This design was run with modified .lib files in place of the original ASAP7 PDK's. Gate delays, capacitances and power were changed (see the excerpt below), so these are not the results of the original ASAP7. The PDK's .lef, .gds and wire RC files are unchanged.

==> config.mk <==
export PLATFORM = asap7
export DESIGN_NAME = mem_port_arbiter
export DESIGN_NICKNAME = d
export VERILOG_FILES = /design/src/rtl/mem_port_arbiter.sv
export SDC_FILE = /design/constraint.sdc
export NUM_CORES = 1
export LEC_CHECK = 0
export ABC_AREA = 1
export BUFFER_PORTS_ARGS = -buffer_cell BUFx4_ASAP7_75t_R
export CORE_AREA = 1 1 30 30.2
export CORNER = TC
export CTS_CLUSTER_SIZE = 10
export DETAILED_ROUTE_END_ITERATION = 8
export DIE_AREA = 0 0 31 31.2
export GPL_ROUTABILITY_DRIVEN = 1
export HOLD_SLACK_MARGIN = 12.0
export PLACE_DENSITY_LB_ADDON = 0.1
export SYNTH_ARGS = -nofsm -noshare
export SYNTH_HDL_FRONTEND = slang
export SYNTH_SLANG_ARGS = --single-unit
export TC_NLDM_LIB_FILES = /design/modified/asap7sc7p5t_AO_RVT_TT_nldm_211120.lib /design/modified/asap7sc7p5t_INVBUF_RVT_TT_nldm_220122.lib /design/modified/asap7sc7p5t_OA_RVT_TT_nldm_211120.lib /design/modified/asap7sc7p5t_SIMPLE_RVT_TT_nldm_211120.lib /design/modified/asap7sc7p5t_SEQ_RVT_TT_nldm_220123.lib
==> constraint.sdc <==
# times in ps, capacitances in fF
create_clock -name clk -period 460 [get_ports clk]
set_clock_uncertainty 15 [all_clocks]
set_input_delay 23 -clock clk [delete_from_list [all_inputs] [get_ports clk]]
set_output_delay 23 -clock clk [all_outputs]
set_load 5 [all_outputs]
==> src/rtl/mem_port_arbiter.sv <==
// rtl/mem_port_arbiter.sv - shares one backing-memory port between I-cache (c0) and D-cache (c1)
// Optional feature macro: MEM_ARB_RR_EN (round-robin arbitration; fixed priority to c1 when undefined)
module mem_port_arbiter #(
  parameter int ADDR_W = 10,
  parameter int LINE_W = 128,
  parameter int MASK_W = LINE_W / 8
) (
  input  logic              clk,
  input  logic              rst,
  input  logic              c0_r_req_valid,
  output logic              c0_r_req_ready,
  input  logic [ADDR_W-1:0] c0_r_req_addr,
  output logic              c0_r_resp_valid,
  output logic [LINE_W-1:0] c0_r_resp_rdata,
  input  logic              c0_w_req_valid,
  output logic              c0_w_req_ready,
  input  logic [ADDR_W-1:0] c0_w_req_addr,
  input  logic [LINE_W-1:0] c0_w_req_data,
  input  logic [MASK_W-1:0] c0_w_req_wmask,
  output logic              c0_w_resp_valid,
  input  logic              c1_r_req_valid,
  output logic              c1_r_req_ready,
  input  logic [ADDR_W-1:0] c1_r_req_addr,
  output logic              c1_r_resp_valid,
  output logic [LINE_W-1:0] c1_r_resp_rdata,
  input  logic              c1_w_req_valid,
  output logic              c1_w_req_ready,
  input  logic [ADDR_W-1:0] c1_w_req_addr,
  input  logic [LINE_W-1:0] c1_w_req_data,
  input  logic [MASK_W-1:0] c1_w_req_wmask,
  output logic              c1_w_resp_valid,
  output logic              mem_r_req_valid,
  input  logic              mem_r_req_ready,
  output logic [ADDR_W-1:0] mem_r_req_addr,
  input  logic              mem_r_resp_valid,
  input  logic [LINE_W-1:0] mem_r_resp_rdata,
  output logic              mem_w_req_valid,
  input  logic              mem_w_req_ready,
  output logic [ADDR_W-1:0] mem_w_req_addr,
  output logic [LINE_W-1:0] mem_w_req_data,
  output logic [MASK_W-1:0] mem_w_req_wmask,
  input  logic              mem_w_resp_valid,
  output logic              busy,
  output logic              owner,
  output logic              proto_err
);

  typedef enum logic [1:0] {S_IDLE, S_REQ, S_WAIT} state_t;

  state_t state_q, state_d;
  logic   owner_q, owner_d;
  logic   is_write_q, is_write_d;
  logic   last_owner_q, last_owner_d;
  logic   proto_err_q, proto_err_d;

  logic c0_any, c1_any, grant, own_valid;

  assign c0_any = c0_r_req_valid | c0_w_req_valid;
  assign c1_any = c1_r_req_valid | c1_w_req_valid;

  // Read data is broadcast; each requester qualifies it with its own resp_valid
  assign c0_r_resp_rdata = mem_r_resp_rdata;
  assign c1_r_resp_rdata = mem_r_resp_rdata;

  assign busy      = (state_q != S_IDLE);
  assign owner     = busy & owner_q;
  assign proto_err = proto_err_q;

  // Requester selection between c0 and c1 on a new arbitration
`ifdef MEM_ARB_RR_EN
  assign grant = (c0_any && c1_any) ? ~last_owner_q : c1_any;
`else
  assign grant = c1_any;
`endif

  // Owner's live valid for the latched transaction type
  assign own_valid = is_write_q ? (owner_q ? c1_w_req_valid : c0_w_req_valid)
                                : (owner_q ? c1_r_req_valid : c0_r_req_valid);

  // State and transaction registers
  always_ff @(posedge clk) begin
    if (rst) begin
      state_q      <= S_IDLE;
      owner_q      <= 1'b0;
      is_write_q   <= 1'b0;
      last_owner_q <= 1'b1;
      proto_err_q  <= 1'b0;
    end else begin
      state_q      <= state_d;
      owner_q      <= owner_d;
      is_write_q   <= is_write_d;
      last_owner_q <= last_owner_d;
      proto_err_q  <= proto_err_d;
    end
  end

  // Next-state logic plus request/response routing
  always_comb begin
    state_d         = state_q;
    owner_d         = owner_q;
    is_write_d      = is_write_q;
    last_owner_d    = last_owner_q;
    proto_err_d     = proto_err_q;
    c0_r_req_ready  = 1'b0;
    c1_r_req_ready  = 1'b0;
    c0_w_req_ready  = 1'b0;
    c1_w_req_ready  = 1'b0;
    c0_r_resp_valid = 1'b0;
    c1_r_resp_valid = 1'b0;
    c0_w_resp_valid = 1'b0;
    c1_w_resp_valid = 1'b0;
    mem_r_req_valid = 1'b0;
    mem_r_req_addr  = '0;
    mem_w_req_valid = 1'b0;
    mem_w_req_addr  = '0;
    mem_w_req_data  = '0;
    mem_w_req_wmask = '0;

    // Responses are only legal while waiting for one
    if (state_q != S_WAIT && (mem_r_resp_valid || mem_w_resp_valid)) begin
      proto_err_d = 1'b1;
    end

    case (state_q)
      S_IDLE: begin
        if (c0_any || c1_any) begin
          owner_d    = grant;
          is_write_d = grant ? c1_w_req_valid : c0_w_req_valid;
          state_d    = S_REQ;
        end
      end
      S_REQ: begin
        if (!own_valid) begin
          state_d = S_IDLE;
        end else if (is_write_q) begin
          mem_w_req_valid = 1'b1;
          mem_w_req_addr  = owner_q ? c1_w_req_addr  : c0_w_req_addr;
          mem_w_req_data  = owner_q ? c1_w_req_data  : c0_w_req_data;
          mem_w_req_wmask = owner_q ? c1_w_req_wmask : c0_w_req_wmask;
          c1_w_req_ready  = owner_q & mem_w_req_ready;
          c0_w_req_ready  = ~owner_q & mem_w_req_ready;
          if (mem_w_req_ready) begin
            state_d      = S_WAIT;
            last_owner_d = owner_q;
          end
        end else begin
          mem_r_req_valid = 1'b1;
          mem_r_req_addr  = owner_q ? c1_r_req_addr : c0_r_req_addr;
          c1_r_req_ready  = owner_q & mem_r_req_ready;
          c0_r_req_ready  = ~owner_q & mem_r_req_ready;
          if (mem_r_req_ready) begin
            state_d      = S_WAIT;
            last_owner_d = owner_q;
          end
        end
      end
      S_WAIT: begin
        if (is_write_q) begin
          if (mem_w_resp_valid) begin
            c1_w_resp_valid = owner_q;
            c0_w_resp_valid = ~owner_q;
            state_d         = S_IDLE;
          end
          if (mem_r_resp_valid) proto_err_d = 1'b1;
        end else begin
          if (mem_r_resp_valid) begin
            c1_r_resp_valid = owner_q;
            c0_r_resp_valid = ~owner_q;
            state_d         = S_IDLE;
          end
          if (mem_w_resp_valid) proto_err_d = 1'b1;
        end
      end
      default: state_d = S_IDLE;
    endcase
  end

endmodule

==> asap7_excerpts/config.mk <==
# Excerpt of asap7/config.mk
# A value set with ?= is a default, which the design's own settings replace.
export DONT_USE_CELLS          = *x1p*_ASAP7* *xp*_ASAP7*
export DONT_USE_CELLS          += SDF* ICG*
export MIN_ROUTING_LAYER       ?= M2
export MIN_CLK_ROUTING_LAYER   ?= M4
export MAX_ROUTING_LAYER       ?= M7
==> asap7_excerpts/tech.lef <==
# Excerpt of asap7/lef/asap7_tech_1x_201209.lef
LAYER M1
  TYPE ROUTING ;
  DIRECTION VERTICAL ;
  PITCH 0.036 ;
  WIDTH 0.018 ;
END M1
LAYER M2
  TYPE ROUTING ;
  DIRECTION HORIZONTAL ;
  WIDTH 0.018 ;
  PITCH 0.045 0.036 ;
END M2
LAYER M3
  TYPE ROUTING ;
  DIRECTION VERTICAL ;
  PITCH 0.036 ;
  WIDTH 0.018 ;
END M3
LAYER M4
  TYPE ROUTING ;
  DIRECTION HORIZONTAL ;
  PITCH 0.048 ;
  WIDTH 0.024 ;
END M4
LAYER M5
  TYPE ROUTING ;
  DIRECTION VERTICAL ;
  PITCH 0.048 ;
  WIDTH 0.024 ;
END M5
LAYER M6
  TYPE ROUTING ;
  DIRECTION HORIZONTAL ;
  PITCH 0.064 ;
  WIDTH 0.032 ;
END M6
LAYER M7
  TYPE ROUTING ;
  DIRECTION VERTICAL ;
  PITCH 0.064 ;
  WIDTH 0.032 ;
  TYPE ROUTING ;
  DIRECTION VERTICAL ;
END M7
# Excerpt of asap7/lef/asap7sc7p5t_28_R_1x_220121a.lef
SITE asap7sc7p5t
  CLASS CORE ;
  SIZE 0.054 BY 0.270 ;
END asap7sc7p5t
==> asap7_excerpts/setRC.tcl <==
# Excerpt of asap7/setRC.tcl
# kohm/um and fF/um, for estimates until the routed wires are extracted.
set_layer_rc -layer M2 -resistance 4.62311E-02 -capacitance 1.84542E-01
set_layer_rc -layer M3 -resistance 3.63251E-02 -capacitance 1.53955E-01
set_layer_rc -layer M4 -resistance 2.03083E-02 -capacitance 1.89434E-01
set_layer_rc -layer M5 -resistance 1.93005E-02 -capacitance 1.71593E-01
set_layer_rc -layer M6 -resistance 1.18619E-02 -capacitance 1.76146E-01
set_layer_rc -layer M7 -resistance 1.25311E-02 -capacitance 1.47030E-01
set_wire_rc -signal -resistance 3.23151E-02 -capacitance 1.73323E-01
set_wire_rc -clock -resistance 5.13971E-02 -capacitance 1.44549E-01
==> asap7_excerpts/modified/cells.lib <==
/* modified .lib (not the original values) */
/* Excerpt of the modified library that the flow read. It holds, for a selection of cell families,
   the type with the most total area after synthesis (run 1). It also covers part of the worst setup
   path after layout (run 1). Some of that path's arcs have their delay table, with only the index
   points near the path's slews and loads. Further tables are examples, with their first few index
   points only. All files have the units and conditions of the first. Other cells, attributes and
   tables are omitted. */
/* /design/modified/asap7sc7p5t_AO_RVT_TT_nldm_211120.lib (modified) */
library (asap7sc7p5t_AO_RVT_TT_nldm_211120) {
  delay_model : table_lookup;
  capacitive_load_unit (1,ff);
  leakage_power_unit : "1pW";
  time_unit : "1ps";
  voltage_unit : "1V";
  nom_voltage : 0.7;
  lu_table_template (delay_template_7x7_x1) {
    variable_1 : input_net_transition;
    variable_2 : total_output_net_capacitance;
  }
  power_lut_template (power_template_7x7_x1) {
    variable_1 : input_transition_time;
    variable_2 : total_output_net_capacitance;
  }
  cell (AO21x1_ASAP7_75t_R) {
    area : 0.08748;
    leakage_power () {
      value : 171.08;
    }
    pin (Y) {
      direction : output;
      function : "(A1 * A2) + (B)";
      max_capacitance : 46.08;
      timing () {
        related_pin : "A1";
        timing_sense : positive_unate;
        timing_type : combinational;
        cell_fall (delay_template_7x7_x1) {
          index_1 ("160, 320");
          index_2 ("1.44, 2.88, 5.76");
          values ( \
            "48.3412, 53.6317, 62.938", \
            "62.8948, 68.5304, 78.1221" \
          );
        }
      }
      internal_power () {
        related_pin : "B";
        when : "(!A1 * !A2)";
        rise_power (power_template_7x7_x1) {
          index_1 ("5, 10, 20");
          index_2 ("0.72, 1.44, 2.88");
          values ( \
            "0.110168, 0.114587, 0.118205", \
            "0.105634, 0.109803, 0.113554", \
            "0.101191, 0.104705, 0.109438" \
          );
        }
      }
    }
    pin (A1) {
      direction : input;
      capacitance : 0.500422;
      rise_capacitance : 0.500422;
      fall_capacitance : 0.492731;
    }
    pin (A2) {
      direction : input;
      capacitance : 0.513018;
      rise_capacitance : 0.513018;
      fall_capacitance : 0.512649;
    }
    pin (B) {
      direction : input;
      capacitance : 0.513663;
      rise_capacitance : 0.508059;
      fall_capacitance : 0.513663;
    }
  }
}
/* /design/modified/asap7sc7p5t_INVBUF_RVT_TT_nldm_220122.lib (modified) */
library (asap7sc7p5t_INVBUF_RVT_TT_nldm_211120) {
  lu_table_template (delay_template_7x7_x1) {
    variable_1 : input_net_transition;
    variable_2 : total_output_net_capacitance;
  }
  power_lut_template (power_template_7x7_x1) {
    variable_1 : input_transition_time;
    variable_2 : total_output_net_capacitance;
  }
  cell (BUFx24_ASAP7_75t_R) {
    area : 0.4374;
    pin (Y) {
      direction : output;
      function : "A";
      max_capacitance : 1474.56;
      timing () {
        related_pin : "A";
        timing_sense : positive_unate;
        timing_type : combinational;
        cell_fall (delay_template_7x7_x1) {
          index_1 ("40, 80, 160");
          index_2 ("46.08, 92.16");
          values ( \
            "32.353, 38.7355", \
            "40.6997, 47.1613", \
            "52.5198, 59.2634" \
          );
        }
      }
    }
    pin (A) {
      direction : input;
      capacitance : 2.98483;
      rise_capacitance : 2.98422;
      fall_capacitance : 2.98483;
    }
  }
  cell (BUFx2_ASAP7_75t_R) {
    area : 0.0729;
    leakage_power () {
      value : 143.247;
    }
    pin (Y) {
      direction : output;
      function : "A";
      max_capacitance : 92.16;
      internal_power () {
        related_pin : "A";
        rise_power (power_template_7x7_x1) {
          index_1 ("5, 10");
          index_2 ("1.44, 2.88");
          values ( \
            "0.156414, 0.163894", \
            "0.153133, 0.159992" \
          );
        }
      }
    }
    pin (A) {
      direction : input;
      capacitance : 0.678534;
      rise_capacitance : 0.678534;
      fall_capacitance : 0.678472;
    }
  }
  cell (BUFx4_ASAP7_75t_R) {
    area : 0.10206;
    pin (Y) {
      direction : output;
      function : "A";
      max_capacitance : 184.32;
      timing () {
        related_pin : "A";
        timing_sense : positive_unate;
        timing_type : combinational;
        cell_fall (delay_template_7x7_x1) {
          index_1 ("10, 20");
          index_2 ("2.88, 5.76, 11.52");
          values ( \
            "19.8048, 22.3787, 26.5957", \
            "22.3455, 24.9282, 29.1472" \
          );
        }
      }
    }
    pin (A) {
      direction : input;
      capacitance : 0.684214;
      rise_capacitance : 0.684214;
      fall_capacitance : 0.684014;
    }
  }
  cell (BUFx6f_ASAP7_75t_R) {
    area : 0.1458;
    pin (Y) {
      direction : output;
      function : "A";
      max_capacitance : 184.32;
      timing () {
        related_pin : "A";
        timing_sense : positive_unate;
        timing_type : combinational;
        cell_fall (delay_template_7x7_x1) {
          index_1 ("20, 40");
          index_2 ("11.52, 23.04");
          values ( \
            "19.3452, 24.1061", \
            "23.7857, 28.5857" \
          );
        }
      }
    }
    pin (A) {
      direction : input;
      capacitance : 1.52764;
      rise_capacitance : 1.52615;
      fall_capacitance : 1.52764;
    }
  }
  cell (INVx1_ASAP7_75t_R) {
    area : 0.04374;
    leakage_power () {
      value : 37.8575;
    }
    pin (Y) {
      direction : output;
      function : "!A";
      max_capacitance : 46.08;
    }
    pin (A) {
      direction : input;
      capacitance : 0.712917;
      rise_capacitance : 0.712917;
      fall_capacitance : 0.712594;
    }
  }
  cell (INVx3_ASAP7_75t_R) {
    area : 0.0729;
    pin (Y) {
      direction : output;
      function : "!A";
      max_capacitance : 92.16;
      timing () {
        related_pin : "A";
        timing_sense : negative_unate;
        timing_type : combinational;
        cell_fall (delay_template_7x7_x1) {
          index_1 ("20, 40, 80");
          index_2 ("1.44, 2.88, 5.76");
          values ( \
            "7.29588, 9.55939, 13.0242", \
            "9.48439, 12.6342, 17.3914", \
            "12.2474, 16.6386, 23.2559" \
          );
        }
      }
    }
    pin (A) {
      direction : input;
      capacitance : 2.03189;
      rise_capacitance : 2.0306;
      fall_capacitance : 2.03189;
    }
  }
}
/* /design/modified/asap7sc7p5t_OA_RVT_TT_nldm_211120.lib (modified) */
library (asap7sc7p5t_OA_RVT_TT_nldm_211120) {
  lu_table_template (delay_template_7x7_x1) {
    variable_1 : input_net_transition;
    variable_2 : total_output_net_capacitance;
  }
  cell (OA21x2_ASAP7_75t_R) {
    area : 0.10206;
    leakage_power () {
      value : 167.153;
    }
    pin (Y) {
      direction : output;
      function : "(A1 * B) + (A2 * B)";
      max_capacitance : 92.16;
      timing () {
        related_pin : "A1";
        timing_sense : positive_unate;
        timing_type : combinational;
        cell_rise (delay_template_7x7_x1) {
          index_1 ("5, 10, 20");
          index_2 ("1.44, 2.88");
          values ( \
            "26.7143, 31.3851", \
            "28.6405, 33.3082", \
            "32.8331, 37.4298" \
          );
        }
      }
    }
    pin (A1) {
      direction : input;
      capacitance : 0.698902;
      rise_capacitance : 0.689403;
      fall_capacitance : 0.698902;
    }
    pin (A2) {
      direction : input;
      capacitance : 0.736963;
      rise_capacitance : 0.735744;
      fall_capacitance : 0.736963;
    }
    pin (B) {
      direction : input;
      capacitance : 0.721544;
      rise_capacitance : 0.721544;
      fall_capacitance : 0.71204;
    }
  }
}
/* /design/modified/asap7sc7p5t_SIMPLE_RVT_TT_nldm_211120.lib (modified) */
library (asap7sc7p5t_SIMPLE_RVT_TT_nldm_211120) {
  lu_table_template (delay_template_7x7_x1) {
    variable_1 : input_net_transition;
    variable_2 : total_output_net_capacitance;
  }
  power_lut_template (power_template_7x7_x1) {
    variable_1 : input_transition_time;
    variable_2 : total_output_net_capacitance;
  }
  cell (AND2x2_ASAP7_75t_R) {
    area : 0.08748;
    leakage_power () {
      value : 148.288;
    }
    pin (Y) {
      direction : output;
      function : "(A * B)";
      max_capacitance : 92.16;
      timing () {
        related_pin : "A";
        timing_sense : positive_unate;
        timing_type : combinational;
        cell_fall (delay_template_7x7_x1) {
          index_1 ("20, 40");
          index_2 ("1.44, 2.88, 5.76");
          values ( \
            "31.7745, 35.6644, 42.2606", \
            "40.0753, 44.0771, 50.7383" \
          );
        }
      }
      internal_power () {
        related_pin : "B";
        rise_power (power_template_7x7_x1) {
          index_1 ("5, 10");
          index_2 ("1.44, 2.88, 5.76");
          values ( \
            "0.147081, 0.15374, 0.160558", \
            "0.144241, 0.150826, 0.157801" \
          );
        }
      }
    }
    pin (A) {
      direction : input;
      capacitance : 0.401161;
      rise_capacitance : 0.401161;
      fall_capacitance : 0.390185;
    }
    pin (B) {
      direction : input;
      capacitance : 0.436847;
      rise_capacitance : 0.436601;
      fall_capacitance : 0.436847;
    }
  }
  cell (NAND2x1_ASAP7_75t_R) {
    area : 0.08748;
    leakage_power () {
      value : 59.3031;
    }
    pin (Y) {
      direction : output;
      function : "(!A) + (!B)";
      max_capacitance : 46.08;
      timing () {
        related_pin : "A";
        timing_sense : negative_unate;
        timing_type : combinational;
        cell_rise (delay_template_7x7_x1) {
          index_1 ("5, 10, 20");
          index_2 ("0.72, 1.44, 2.88");
          values ( \
            "9.6507, 12.4074, 17.7842", \
            "11.246, 14.0932, 19.4521", \
            "14.6482, 17.4417, 22.8669" \
          );
        }
      }
    }
    pin (A) {
      direction : input;
      capacitance : 1.0892;
      rise_capacitance : 1.0892;
      fall_capacitance : 1.04937;
    }
    pin (B) {
      direction : input;
      capacitance : 1.08936;
      rise_capacitance : 1.08773;
      fall_capacitance : 1.08936;
    }
  }
  cell (NOR2x1_ASAP7_75t_R) {
    area : 0.08748;
    leakage_power () {
      value : 73.0359;
    }
    pin (Y) {
      direction : output;
      function : "(!A * !B)";
      max_capacitance : 46.08;
      timing () {
        related_pin : "A";
        timing_sense : negative_unate;
        timing_type : combinational;
        cell_rise (delay_template_7x7_x1) {
          index_1 ("5, 10");
          index_2 ("0.72, 1.44, 2.88");
          values ( \
            "9.4011, 12.243, 17.8417", \
            "10.9242, 13.7885, 19.4163" \
          );
        }
      }
    }
    pin (A) {
      direction : input;
      capacitance : 0.881197;
      rise_capacitance : 0.848094;
      fall_capacitance : 0.881197;
    }
    pin (B) {
      direction : input;
      capacitance : 0.895118;
      rise_capacitance : 0.895118;
      fall_capacitance : 0.892945;
    }
  }
}
/* /design/modified/asap7sc7p5t_SEQ_RVT_TT_nldm_220123.lib (modified) */
library (asap7sc7p5t_SEQ_RVT_TT_nldm_220123) {
  lu_table_template (delay_template_7x7) {
    variable_1 : input_net_transition;
    variable_2 : total_output_net_capacitance;
  }
  cell (DFFHQNx1_ASAP7_75t_R) {
    area : 0.2916;
    leakage_power () {
      value : 149.329;
    }
    pin (QN) {
      direction : output;
      function : "IQN";
      max_capacitance : 46.08;
    }
    pin (CLK) {
      direction : input;
      capacitance : 0.488978;
      rise_capacitance : 0.488701;
      fall_capacitance : 0.488978;
    }
    pin (D) {
      direction : input;
      capacitance : 0.575587;
      rise_capacitance : 0.575587;
      fall_capacitance : 0.572377;
    }
    ff (IQN,IQNN) {
      clocked_on : "CLK";
      next_state : "!D";
    }
  }
  cell (DFFHQNx3_ASAP7_75t_R) {
    area : 0.32076;
    pin (QN) {
      direction : output;
      function : "IQN";
      max_capacitance : 92.16;
      timing () {
        related_pin : "CLK";
        timing_sense : non_unate;
        timing_type : rising_edge;
        cell_rise (delay_template_7x7) {
          index_1 ("5, 10, 20");
          index_2 ("5.76, 11.52, 23.04");
          values ( \
            "54.7662, 63.6979, 77.9061", \
            "56.1128, 65.044, 79.252", \
            "58.5716, 67.502, 81.7091" \
          );
        }
      }
    }
    pin (CLK) {
      direction : input;
      capacitance : 0.48952;
      rise_capacitance : 0.48952;
      fall_capacitance : 0.489242;
    }
    pin (D) {
      direction : input;
      capacitance : 0.57544;
      rise_capacitance : 0.57544;
      fall_capacitance : 0.572653;
    }
    ff (IQN,IQNN) {
      clocked_on : "CLK";
      next_state : "!D";
    }
  }
}
(results with the modified .lib)
**After elaboration in Yosys (flattened, before gate mapping)**

Cells that the tools add are included.
W data, S select, Z words.

- Flip-flop bits (word level): 5
- Output and inout bits: 433
- Logic and storage cells: 91
- Input bits: 466

- Multiplexer cells: 64
- Bitwise gates (word level): 8
- Equal/unequal tests: 8
- Reduce and logical (&&, ||, !) cells: 7

Operator list:

| cell | count |
|---|---|
| $mux W128 | 4 |
| $mux W10 | 8 |
| $mux W16 | 4 |
| $mux W1 | 39 |
| $mux W2 | 8 |
| $ne A4 B4 Y1 const B | 2 |
| $ne A3 B3 Y1 const B | 2 |
| $pmux W2 S3 | 1 |
| $and A1 B1 Y1 | 5 |
| $reduce_and A5 Y1 | 1 |
| $ne A2 B2 Y1 const B | 2 |
| $eq A2 B1 Y1 const B | 1 |
| $eq A2 B2 Y1 const B | 1 |
| $logic_not A2 Y1 | 1 |
| $logic_or A1 B1 Y1 | 2 |
| $or A1 B1 Y1 | 2 |
| $reduce_and A2 Y1 | 1 |
| $reduce_bool A2 Y1 | 1 |
| $logic_and A1 B1 Y1 | 1 |
| $not A1 Y1 | 1 |

**Longest topological paths before layout**

Gate-level depths: netlist (run 1).

- Depth in word-level cells: 6
- Mapped depth: 11
- Gate-level depth less buffers: 11

**Worst setup path before layout (run 1)**

Ideal clock, no wire load.

- Path kind: register -> output
- Start: register owner_q
- End: output port mem_w_req_data[110]
- Cell stages (with the launch flop): 9
- Path slack: 221.4 ps
- Data required time: 422.0 ps
- Data arrival time: 200.6 ps
- Buffers on the path: 3
- Cell sequence: DFFHQNx1 > BUFx6f > NAND2x2 > AOI21x1 > INVx2 > NOR2x2 > BUFx2 > BUFx3 > AND2x2

- Longest elaborated chain between the ends: 4
- Elaborated cells on any way between the ends: 7
- Those cells by class: mux: 7

Ends and longest elaborated chain:

| element | RTL line | RTL |
|---|---|---|
| start, declared | 51 | `logic owner_q, owner_d;` |
| start signal, assigned | 90 | `owner_q <= owner_d;` |
| $mux W128 (tied with other cells) | 138 | `mem_w_req_data = owner_q ? c1_w_req_data : c0_w_req_data;` |
| $mux W128 / $mux W1 (equally long branches) | 135, 77 |  |
| $mux W128 (*) | 133 | `if (!own_valid) begin` |
| $mux W128 (*) | 124 | `case (state_q)` |
| end, declared | 40 | `output logic [LINE_W-1:0] mem_w_req_data,` |

Every way passes the cells marked *; elsewhere a longest branch is shown, timed or not.

**Worst setup path in the final report (run 1)**

- Start: register owner_q
- End: output port mem_w_req_data[73]

Same word-level chain as after synthesis.

**Cells and area after synthesis (run 1), for the excerpt's cell types**

Instances and area:

| cell | count | area (µm²) |
|---|---|---|
| AND2x2 | 258 | 22.570 |
| BUFx2 | 301 | 21.943 |
| AO21x1 | 166 | 14.522 |
| DFFHQNx1 | 5 | 1.458 |
| NOR2x1 | 9 | 0.787 |
| NAND2x1 | 8 | 0.700 |
| INVx1 | 13 | 0.569 |
| OA21x2 | 5 | 0.510 |
| BUFx6f | 1 | 0.146 |
| INVx3 | 1 | 0.073 |
| other types (9) | 106 | 13.866 |
| all cells | 873 | 77.143 |

**Worst setup path after layout (run 1), arc by arc**

Loads are pin plus wire capacitance. Wire resistance can move a delay away from a plain table lookup.

- Path kind: register -> output
- Clock arrival at the launching flip-flop: 28.9 ps

Arcs:

| cell | pins | edge in and out | wire delay to the input (ps) | input transition (ps) | fanout | load capacitance (fF) | arc delay (ps) | arrival at the output (ps) |
|---|---|---|---|---|---|---|---|---|
| DFFHQNx3 | CLK to QN | rise to rise | 0.0 | 6.7 | 25 | 22.02 | 75.7 | 104.6 |
| INVx3 | A to Y | rise to fall | 2.5 | 69.3 | 3 | 3.80 | 17.5 | 124.5 |
| BUFx6f | A to Y | fall to fall | 0.1 | 20.7 | 24 | 21.36 | 18.3 | 142.9 |
| BUFx24 | A to Y | fall to fall | 12.6 | 44.3 | 75 | 53.05 | 27.5 | 183.0 |
| AO21x1 | A1 to Y | fall to fall | 57.2 | 180.5 | 1 | 1.89 | 51.8 | 292.0 |
| AND2x2 | A to Y | fall to fall | 0.4 | 20.0 | 1 | 0.86 | 30.2 | 322.5 |
| BUFx4 | A to Y | fall to fall | 0.1 | 11.1 | 1 | 5.32 | 22.0 | 344.5 |

- Data arrival time: 345.2 ps
- Data required time: 422.0 ps
- Path slack: 76.8 ps

(results with the modified .lib)
==> impl_metrics.json, run 1 <==
{
  "boundaryPins": 899,
  "routabilityCongestion": 0.556,
  "peakVddDrop_mv": 1.03,
  "worstMarginPinSlew_ps": 187,
  "crit_required_ps": 422,
  "num_vias": 7614,
  "p_switching_w": 0.000127,
  "first_pass_iters": 4,
  "design_area_um2": 117,
  "path_max_fanout": 75,
  "clk_pin_slew_ps": 7,
  "cts_tree": "built",
  "drc": 0,
  "cts_max_level": 1,
  "syn_nets": 1339,
  "cts_root_buf": "BUFx8",
  "internal-power_w": 0.000212,
  "cp.arrival_ps": 345,
  "crit_path_end_kind": "primary output",
  "coreArea_um2": 836,
  "grt_pass1_vias": 7733,
  "grt_pass1_wl_um": 5330,
  "start_kind": "flip-flop",
  "row_count": 107,
  "n_antenna_cell": 0,
  "clock_latency_ps": 29,
  "rsz0062_at_grt": "false",
  "cts-buffers-inserted": 3,
  "synthCells": 873,
  "clockPowerShare": 0.084,
  "p_seq_frac": 0.070,
  "die_y_um": 31.2,
  "synth.distinct_cells": 19,
  "grt_max_degree": 167,
  "track_usage": 0.0462,
  "routed_wl_um": 3980,
  "seq_area_frac_synth": 0.0189,
  "syn-cell-area_um2": 77.1,
  "share_comb_of_total_power": 0.846,
  "finalCritPeriodShare": 0.833,
  "p_sw_frac": 0.375,
  "io_buffers": 514,
  "drive_above_1_share": 0.800,
  "wire_per_inst_um": 2.92,
  "fmax_mhz": 2610,
  "ant_nets": 0,
  "hold_slack_ps": 18.3,
  "final_net_count": 1562,
  "avgSynthCellArea_um2": 0.0884,
  "period_needed_ps": 383,
  "min_path_type": "primary input to flip-flop",
  "p_leak_nw": 153,
  "power_density_nw_per_um2": 2890,
  "die_w_um": 31,
  "placed_area_um2": 116,
  "cts.sinks": 5,
  "drt_iter0_drc": 88,
  "hold_violations": 0,
  "grt_remaining_overflow": 0,
  "initial_utilization": 0.0923,
  "clockBufferDepth": 2,
  "finalMaxSlewViolations": 0,
  "crit_type": "flip-flop to primary output",
  "setup_viol": 0,
  "ys_warn_count": 1,
  "ys_ff_latch": 5,
  "max_slew_margin": 0.415,
  "fp.dieArea_um2": 967,
  "place_hpwl_um": 3370,
  "max_cap_violations": 0,
  "syn2layout_area_growth_pct": 52.1,
  "status": "complete, no violations",
  "vias_per_cell": 5.59,
  "fin_setup_tns_ps": 0
}
-- through the flow --
step	power [W]	setup slack [ps]	cells	util
after CTS	0.000342	88.9	1361	0.139
after detailed placement	0.000312	120	1355	0.138
after floorplan	0.000299	221	873	-
final	0.000340	76.8	1363	0.140
after global routing	0.000358	67.9	1363	0.140
after global placement	0.000313	123	1355	0.138
-- cells in the final DEF (no fill, tap or decap), types with 2 or more instances in the layout --
cell type | Yosys | layout
NOR2x2 | 3 | 3
AOI21x1 | 9 | 9
BUFx24 | 0 | 2
BUFx4 | 0 | 514
NAND2x1 | 8 | 8
BUFx2 | 301 | 3
AND2x4 | 70 | 70
AND3x1 | 5 | 5
AO21x1 | 166 | 166
OA21x2 | 5 | 5
DFFHQNx1 | 5 | 4
BUFx8 | 0 | 3
BUFx3 | 9 | 8
INVx2 | 4 | 4
INVx1 | 13 | 13
NOR2x1 | 9 | 9
AND2x2 | 258 | 258
AND4x1 | 4 | 4
BUFx6f | 1 | 3
-- critical path: stages, from the launching register on --
cell and delay [ps]:
DFFHQNx3 76, INVx3 17, BUFx6f 18, BUFx24 27, AO21x1 52, AND2x2 30, BUFx4 22
-- worst paths after layout --
path	from	endpoint	slack, ps	cells after the start
worst min-delay path	rst	state_q[1]$_SDFFE_PP0P_	18	4
worst min register to register	state_q[1]$_SDFFE_PP0P_	state_q[1]$_SDFFE_PP0P_	49	3
worst max-delay path	owner_q$_SDFFE_PP0P_	mem_w_req_data[73]	77	6
worst max register to register	owner_q$_SDFFE_PP0P_	state_q[0]$_SDFFE_PP0P_	184	11
-- metal layers --
metal | wire length [um] | global-route usage
M3 | 1320 | 0.0702
M6 | 150 | 0.0176
M5 | 573 | 0.0327
M2 | 1280 | 0.0819
M4 | 656 | 0.0385
M7 | 0 | 0
-- power by group through the flow --
stage	Clock, W	Combinational (W)	Sequential, W
2_1_floorplan	0	0.000277	0.0000213
3_3_place_gp	0	0.000289	0.0000241
3_5_place_dp	0	0.000288	0.0000242
4_1_cts	0.0000291	0.000289	0.0000239
5_1_grt	0.0000299	0.000304	0.0000242
6_report	0.0000285	0.000287	0.0000237
-- timing repair --
action                                 4_1_cts  5_1_grt
gates resized for setup                      0        0
setup buffers                                0        0
endpoints found under the hold margin        2        0
hold buffers                                 2        0
-- cell usage after synthesis --
library cell	n	share of area
NOR2x1	9	0.010
AND4x1	4	0.0053
BUFx6f	1	0.0019
AND2x2	258	0.29
AO21x1	166	0.19
NAND2x1	8	0.0091
AND2x4	70	0.13
NOR3x1	1	0.0021
INVx2	4	0.0030
NAND2x2	1	0.0019
INVx1	13	0.0074
BUFx2	301	0.28
INVx3	1	0.00095
AOI21x1	9	0.014
DFFHQNx1	5	0.019
NOR2x2	3	0.0057
OA21x2	5	0.0066
BUFx3	9	0.010
AND3x1	5	0.0057
-- sequential cells by signal, summed over array words and instances, names as in the netlist --
name / cells
is_write_q: 1
proto_err: 1
state_q: 2
owner_q: 1
-- logic make-up (layout without fill, tap and decap cells) --
group,count (synthesis),count (layout),share of synthesized area
compound gates,180,180,0.208
buf+inv,329,551,0.308
flops,5,5,0.0189
simple gates,359,359,0.465
-- cell type report --
class | count | area [um^2]
Inverter | 18 | 0.875
Fill cell | 3533 | 719
Timing Repair Buffer | 529 | 54.6
Sequential cell | 5 | 1.49
Tap cell | 268 | 7.81
Multi-Input combinational cell | 539 | 51.9
Clock buffer | 4 | 0.598
(Power assumes the default switching activity.)
==> run 2: changes to the inputs <==
ABC_AREA = 0   (was 1)
CORE_AREA = 1 1 29.6 29.8   (was 1 1 30 30.2)
DIE_AREA = 0 0 30.6 30.8   (was 0 0 31 31.2)
clock period = 400 ps   (was 460 ps; I/O delays follow)
(results with the modified .lib)
==> run 2 against run 1 <==
Against the previous run: register-to-register slack got worse by 48 ps; clock power rose by 16%; sequential power rose by 9.7%; critical path type unchanged; worst hold slack got worse by 7.0 ps; critical endpoint is now mem_w_req_data[27].
==> impl_metrics.json, run 2 <==
{
  "status": "complete, no violations",
  "p_sw_frac": 0.384,
  "worstMarginPinSlew_ps": 244,
  "coreArea_um2": 818,
  "vias_per_cell": 5.69,
  "crit_required_ps": 365,
  "clock_latency_ps": 29,
  "yosysTopAreaCell": "BUFx2",
  "track_usage": 0.0474,
  "routed-wl-m3_um": 1280,
  "drc": 0,
  "cts_tree": "built",
  "startpoint": "owner_q$_SDFFE_PP0P_",
  "path_max_fanout": 60,
  "fin_setup_tns_ps": 0,
  "setup_viol": 0,
  "crit_type": "flip-flop to primary output",
  "clockBufferDepth": 2,
  "syn_nets": 1327,
  "finalMaxSlewViolations": 0,
  "grt_remaining_overflow": 0,
  "crit_path_end_kind": "primary output",
  "r2r-start": "owner_q$_SDFFE_PP0P_",
  "first_pass_iters": 4,
  "wire_per_inst_um": 2.95,
  "cts_root_buf": "BUFx8",
  "wl_m4_um": 800,
  "drt_iter0_drc": 74,
  "io_buffers": 514,
  "ant_nets": 0,
  "grt_pass1_wl_um": 5320,
  "boundaryPins": 899,
  "cp.arrival_ps": 331,
  "min_from": "mem_w_req_ready",
  "cts_max_level": 1,
  "dp_slack_ps": 36.5,
  "power_density_nw_per_um2": 3660,
  "row_count": 106,
  "synth_area_leaders": "BUFx2, AND2x2, AO21x1",
  "max_slew_margin": 0.236,
  "avgSynthCellArea_um2": 0.0897,
  "p_seq_frac": 0.061,
  "ys.flop_type": "DFFHQNx1",
  "p_leak_nw": 154,
  "cts-buffers-inserted": 3,
  "fin_ws_ps": 34.4,
  "hold_violations": 0,
  "p_switching_w": 0.000165,
  "wl_m2_um": 1340,
  "yosysTopAreaCellShare": 0.280,
  "period_needed_ps": 366,
  "largest_register_ffs": 2,
  "die_w_um": 30.6,
  "routabilityCongestion": 0.550,
  "synthTopCellsByCount": "BUFx2, AND2x2, AO21x1",
  "n_antenna_cell": 0,
  "final_net_count": 1549,
  "ys_ff_latch": 5,
  "max_cap_violations": 0,
  "finalCritPeriodShare": 0.914,
  "clockPowerShare": 0.078,
  "fmax_mhz": 2740,
  "die_y_um": 30.8,
  "synth.distinct_cells": 22,
  "final_cell_mix": "BUFx4, AND2x2, AO21x1",
  "drive_above_1_share": 0.809,
  "start_kind": "flip-flop",
  "synthCells": 861,
  "rsz0062_at_grt": "false",
  "fp.dieArea_um2": 942,
  "clk_pin_slew_ps": 7,
  "regMostFlops": "state_q",
  "internal-power_w": 0.000264,
  "num_vias": 7669,
  "synthArstFlopShare": 0,
  "min_path_type": "primary input to flip-flop",
  "share_comb_of_total_power": 0.862,
  "cts.sinks": 5,
  "final_common_cell": "BUFx4",
  "seq_area_frac_synth": 0.0189,
  "grt_max_degree": 171,
  "routed_wl_um": 3970,
  "peakVddDrop_mv": 1.54,
  "yosysMostFrequentCell": "BUFx2",
  "ys_warn_count": 1,
  "grt_pass1_vias": 7571,
  "syn-cell-area_um2": 77.3,
  "place_hpwl_um": 3360,
  "syn2layout_area_growth_pct": 51.4,
  "initial_utilization": 0.0945
}
-- run 2: power groups by stage --
stage	Combinational [W]	Sequential, W	Clock (W)
after floorplan	0.000352	0.0000255	0
after global placement	0.000373	0.0000293	0
after detailed placement	0.000369	0.0000293	0
after CTS	0.000370	0.0000290	0.0000334
after global routing	0.000391	0.0000262	0.0000346
final	0.000369	0.0000260	0.0000332
-- run 2: area by class of cell --
class                      count  area (um^2)
fill                        3477          701
timing repair buffer         530         54.3
multi-input combinational    531         52.3
sequential                     5         1.47
inverter                      12        0.583
tap                          266         7.76
clock buffer                   4        0.598
-- run 2: critical path: stages, from the launching register on --
cell	delay (ps)
DFFHQNx2	50
BUFx3	19
INVx4	7
AO21x1	16
AND4x1	53
BUFx6f	22
AND2x4	52
BUFx4	22
-- run 2: what timing repair did --
action / CTS / global route
endpoints found under the hold margin: 2 / 0
hold buffers: 2 / 0
setup buffers: 0 / 4
gates resized for setup: 0 / 3
setup endpoints to repair: 0 / 29
-- run 2: cells by family (layout without fill, tap and decap cells) --
family / count (synthesis) / after routing / synth area share
compound gates: 181 / 181 / 0.210
buf+inv: 325 / 546 / 0.307
flops: 5 / 5 / 0.0189
simple gates: 350 / 350 / 0.465
-- run 2: through the flow --
step | cell area, um^2 | hold slack (ps) | utilization | total power, W | instances
2_1_floorplan | 77.3 | 1.76 | - | 0.000377 | 861
3_3_place_gp | 116 | 21.5 | 0.141 | 0.000402 | 1338
3_5_place_dp | 116 | 21.5 | 0.141 | 0.000398 | 1338
4_1_cts | 116 | 12.1 | 0.142 | 0.000433 | 1344
5_1_grt | 117 | 14.6 | 0.143 | 0.000452 | 1348
6_report | 117 | 11.3 | 0.143 | 0.000429 | 1348
-- run 2: per-layer routing --
metal / part of all wire / global-route usage / up-vias
M6: 0.028 / 0.0145 / 12
M7: 0.00025 / 0 / -
M1: - / - / 2906
M4: 0.20 / 0.0451 / 459
M3: 0.32 / 0.0687 / 672
M5: 0.11 / 0.0285 / 198
M2: 0.34 / 0.0894 / 3422
-- run 2: path summary, 6_finish.rpt --
check | slack, ps | to | cells after the start
max | 34 | mem_w_req_data[27] | 7
min | 11 | state_q[0]$_SDFFE_PP0P_ | 4
max reg2reg | 137 | state_q[1]$_SDFFE_PP0P_ | 7
min reg2reg | 27 | proto_err$_SDFF_PP0_ | 1
==> run 3: changes to the inputs <==
MAX_ROUTING_LAYER = M5   (was not set)
(results with the modified .lib)
==> run 3 against run 2 <==
Against the previous run: worst hold slack better by 1.7 ps; fmax is 0.89% higher; worst setup slack better by 3.2 ps; first-iteration DRC count is 20% higher; critical path type unchanged; non-clock buffer count is 3 higher; combinational power is 2% higher.
==> impl_metrics.json, run 3 (synthesis results as in run 2) <==
{
  "status": "complete, no violations",
  "p_leak_nw": 156,
  "ant_nets": 0,
  "power_density_nw_per_um2": 3700,
  "drt_iter0_drc": 89,
  "start_kind": "flip-flop",
  "worstMarginPinSlew_ps": 175,
  "fin_setup_tns_ps": 0,
  "die_y_um": 30.8,
  "final_cell_mix": "BUFx4, AND2x2, AO21x1",
  "wire_per_inst_um": 2.97,
  "grt_use_m4": 0.0446,
  "cts-buffers-inserted": 3,
  "grt_max_degree": 171,
  "crit_required_ps": 365,
  "max_cap_violations": 0,
  "hold_violations": 0,
  "globalRoutem2Util": 0.100,
  "grt_remaining_overflow": 0,
  "cts.sinks": 5,
  "regMostFlops": "state_q",
  "coreArea_um2": 818,
  "cp_slowest_stage_delay_ps": 54,
  "rsz0062_at_grt": "false",
  "place_hpwl_um": 3390,
  "largest_register_ffs": 2,
  "use_m3": 0.0706,
  "wl_m2_um": 1480,
  "initial_utilization": 0.0945,
  "drc": 0,
  "routed-wl-m3_um": 1340,
  "path_max_fanout": 60,
  "final_common_cell": "BUFx4",
  "vias_per_cell": 5.74,
  "clk_pin_slew_ps": 7,
  "globalRoute.busiestLayer": "M2",
  "clockBufferDepth": 2,
  "setup_viol": 0,
  "n_antenna_cell": 0,
  "period_needed_ps": 362,
  "peakVddDrop_mv": 0.883,
  "crit_path_end_kind": "primary output",
  "clock_latency_ps": 29,
  "max_slew_margin": 0.452,
  "finalPower_w": 0.000437,
  "fp.dieArea_um2": 942,
  "cts_max_level": 1,
  "syn2layout_area_growth_pct": 52.6,
  "cts_root_buf": "BUFx8",
  "grt_pass1_vias": 7533,
  "num_vias": 7749,
  "routabilityCongestion": 0.589,
  "boundaryPins": 899,
  "wl_m4_um": 789,
  "finalMaxSlewViolations": 0,
  "path_cells": "BUFx3 > INVx4 > AO21x1 > AND4x1 > BUFx6f > AND2x4 > BUFx4",
  "finalCritPeriodShare": 0.906,
  "min_path_type": "primary input to flip-flop",
  "drive_above_1_share": 0.809,
  "track_usage": 0.0622,
  "routed_wl_um": 4020,
  "die_w_um": 30.6,
  "crit_type": "flip-flop to primary output",
  "cts_tree": "built",
  "grt_pass1_wl_um": 5360,
  "io_buffers": 514,
  "fmax_mhz": 2760,
  "row_count": 106,
  "cpMaxStageDelayCell": "AND4x1",
  "cp.arrival_ps": 327,
  "first_pass_iters": 4,
  "final_net_count": 1552
}
[run 3: cell count changes in the layout (fill, tap and decap cells not counted), sizes merged]
cell  change
BUF       +3
[run 3: final timing paths]
kind / slack, ps / startpoint / end / cells after the start
setup / recovery: 38 / owner_q$_SDFFE_PP0P_ / mem_w_req_data[31] / 7
hold / removal: 13 / mem_w_req_ready / state_q[0]$_SDFFE_PP0P_ / 4
setup reg to reg: 127 / owner_q$_SDFFE_PP0P_ / state_q[1]$_SDFFE_PP0P_ / 6
hold reg to reg: 26 / proto_err$_SDFF_PP0_ / proto_err$_SDFF_PP0_ / 1
[run 3: timing repair]
action | 4_1_cts | 5_1_grt
hold endpoints to repair | 2 | 0
setup buffers | 0 | 5
setup endpoints to repair | 0 | 28
gates resized for setup | 0 | 3
hold buffers | 2 | 0
[run 3: metal layers]
metal	vias to the layer above	part of all wire
M7	-	0
M6	0	0
M2	3508	0.37
M3	696	0.33
M1	2912	-
M5	0	0.10
M4	633	0.20
[run 3: power breakdown]
part	switching [W]	internal, W
combinational	0.000156	0.000221
clock	0.00000824	0.0000250
sequential	0.00000274	0.0000234
total	0.000167	0.000270
[run 3: layout make-up]
class,instances,area [um^2]
Timing Repair Buffer,533,55.2
Clock buffer,4,0.598
Fill cell,3498,700
Inverter,12,0.583
Multi-Input combinational cell,531,52.3
Tap cell,266,7.76
Sequential cell,5,1.47
[run 3: worst max-delay path, delay by kind of cell, from the launching register on]
family                 cells  cell delay [ps]
buffers and inverters      4               69
flip-flops                 1               51
AO/OA/AOI/OAI              1               16
AND/OR/NAND/NOR            2              105
[run 3: metrics by stage]
step	hold slack [ps]	setup WS (ps)	cells	instance area (um^2)	util
after floorplan	1.76	141	861	77.3	-
after global placement	21.5	42.3	1338	116	0.141
after detailed placement	21.7	40.4	1338	116	0.141
after CTS	12.5	7.98	1344	116	0.142
after global routing	15.1	25.0	1351	118	0.144
final	13.0	37.7	1351	118	0.144
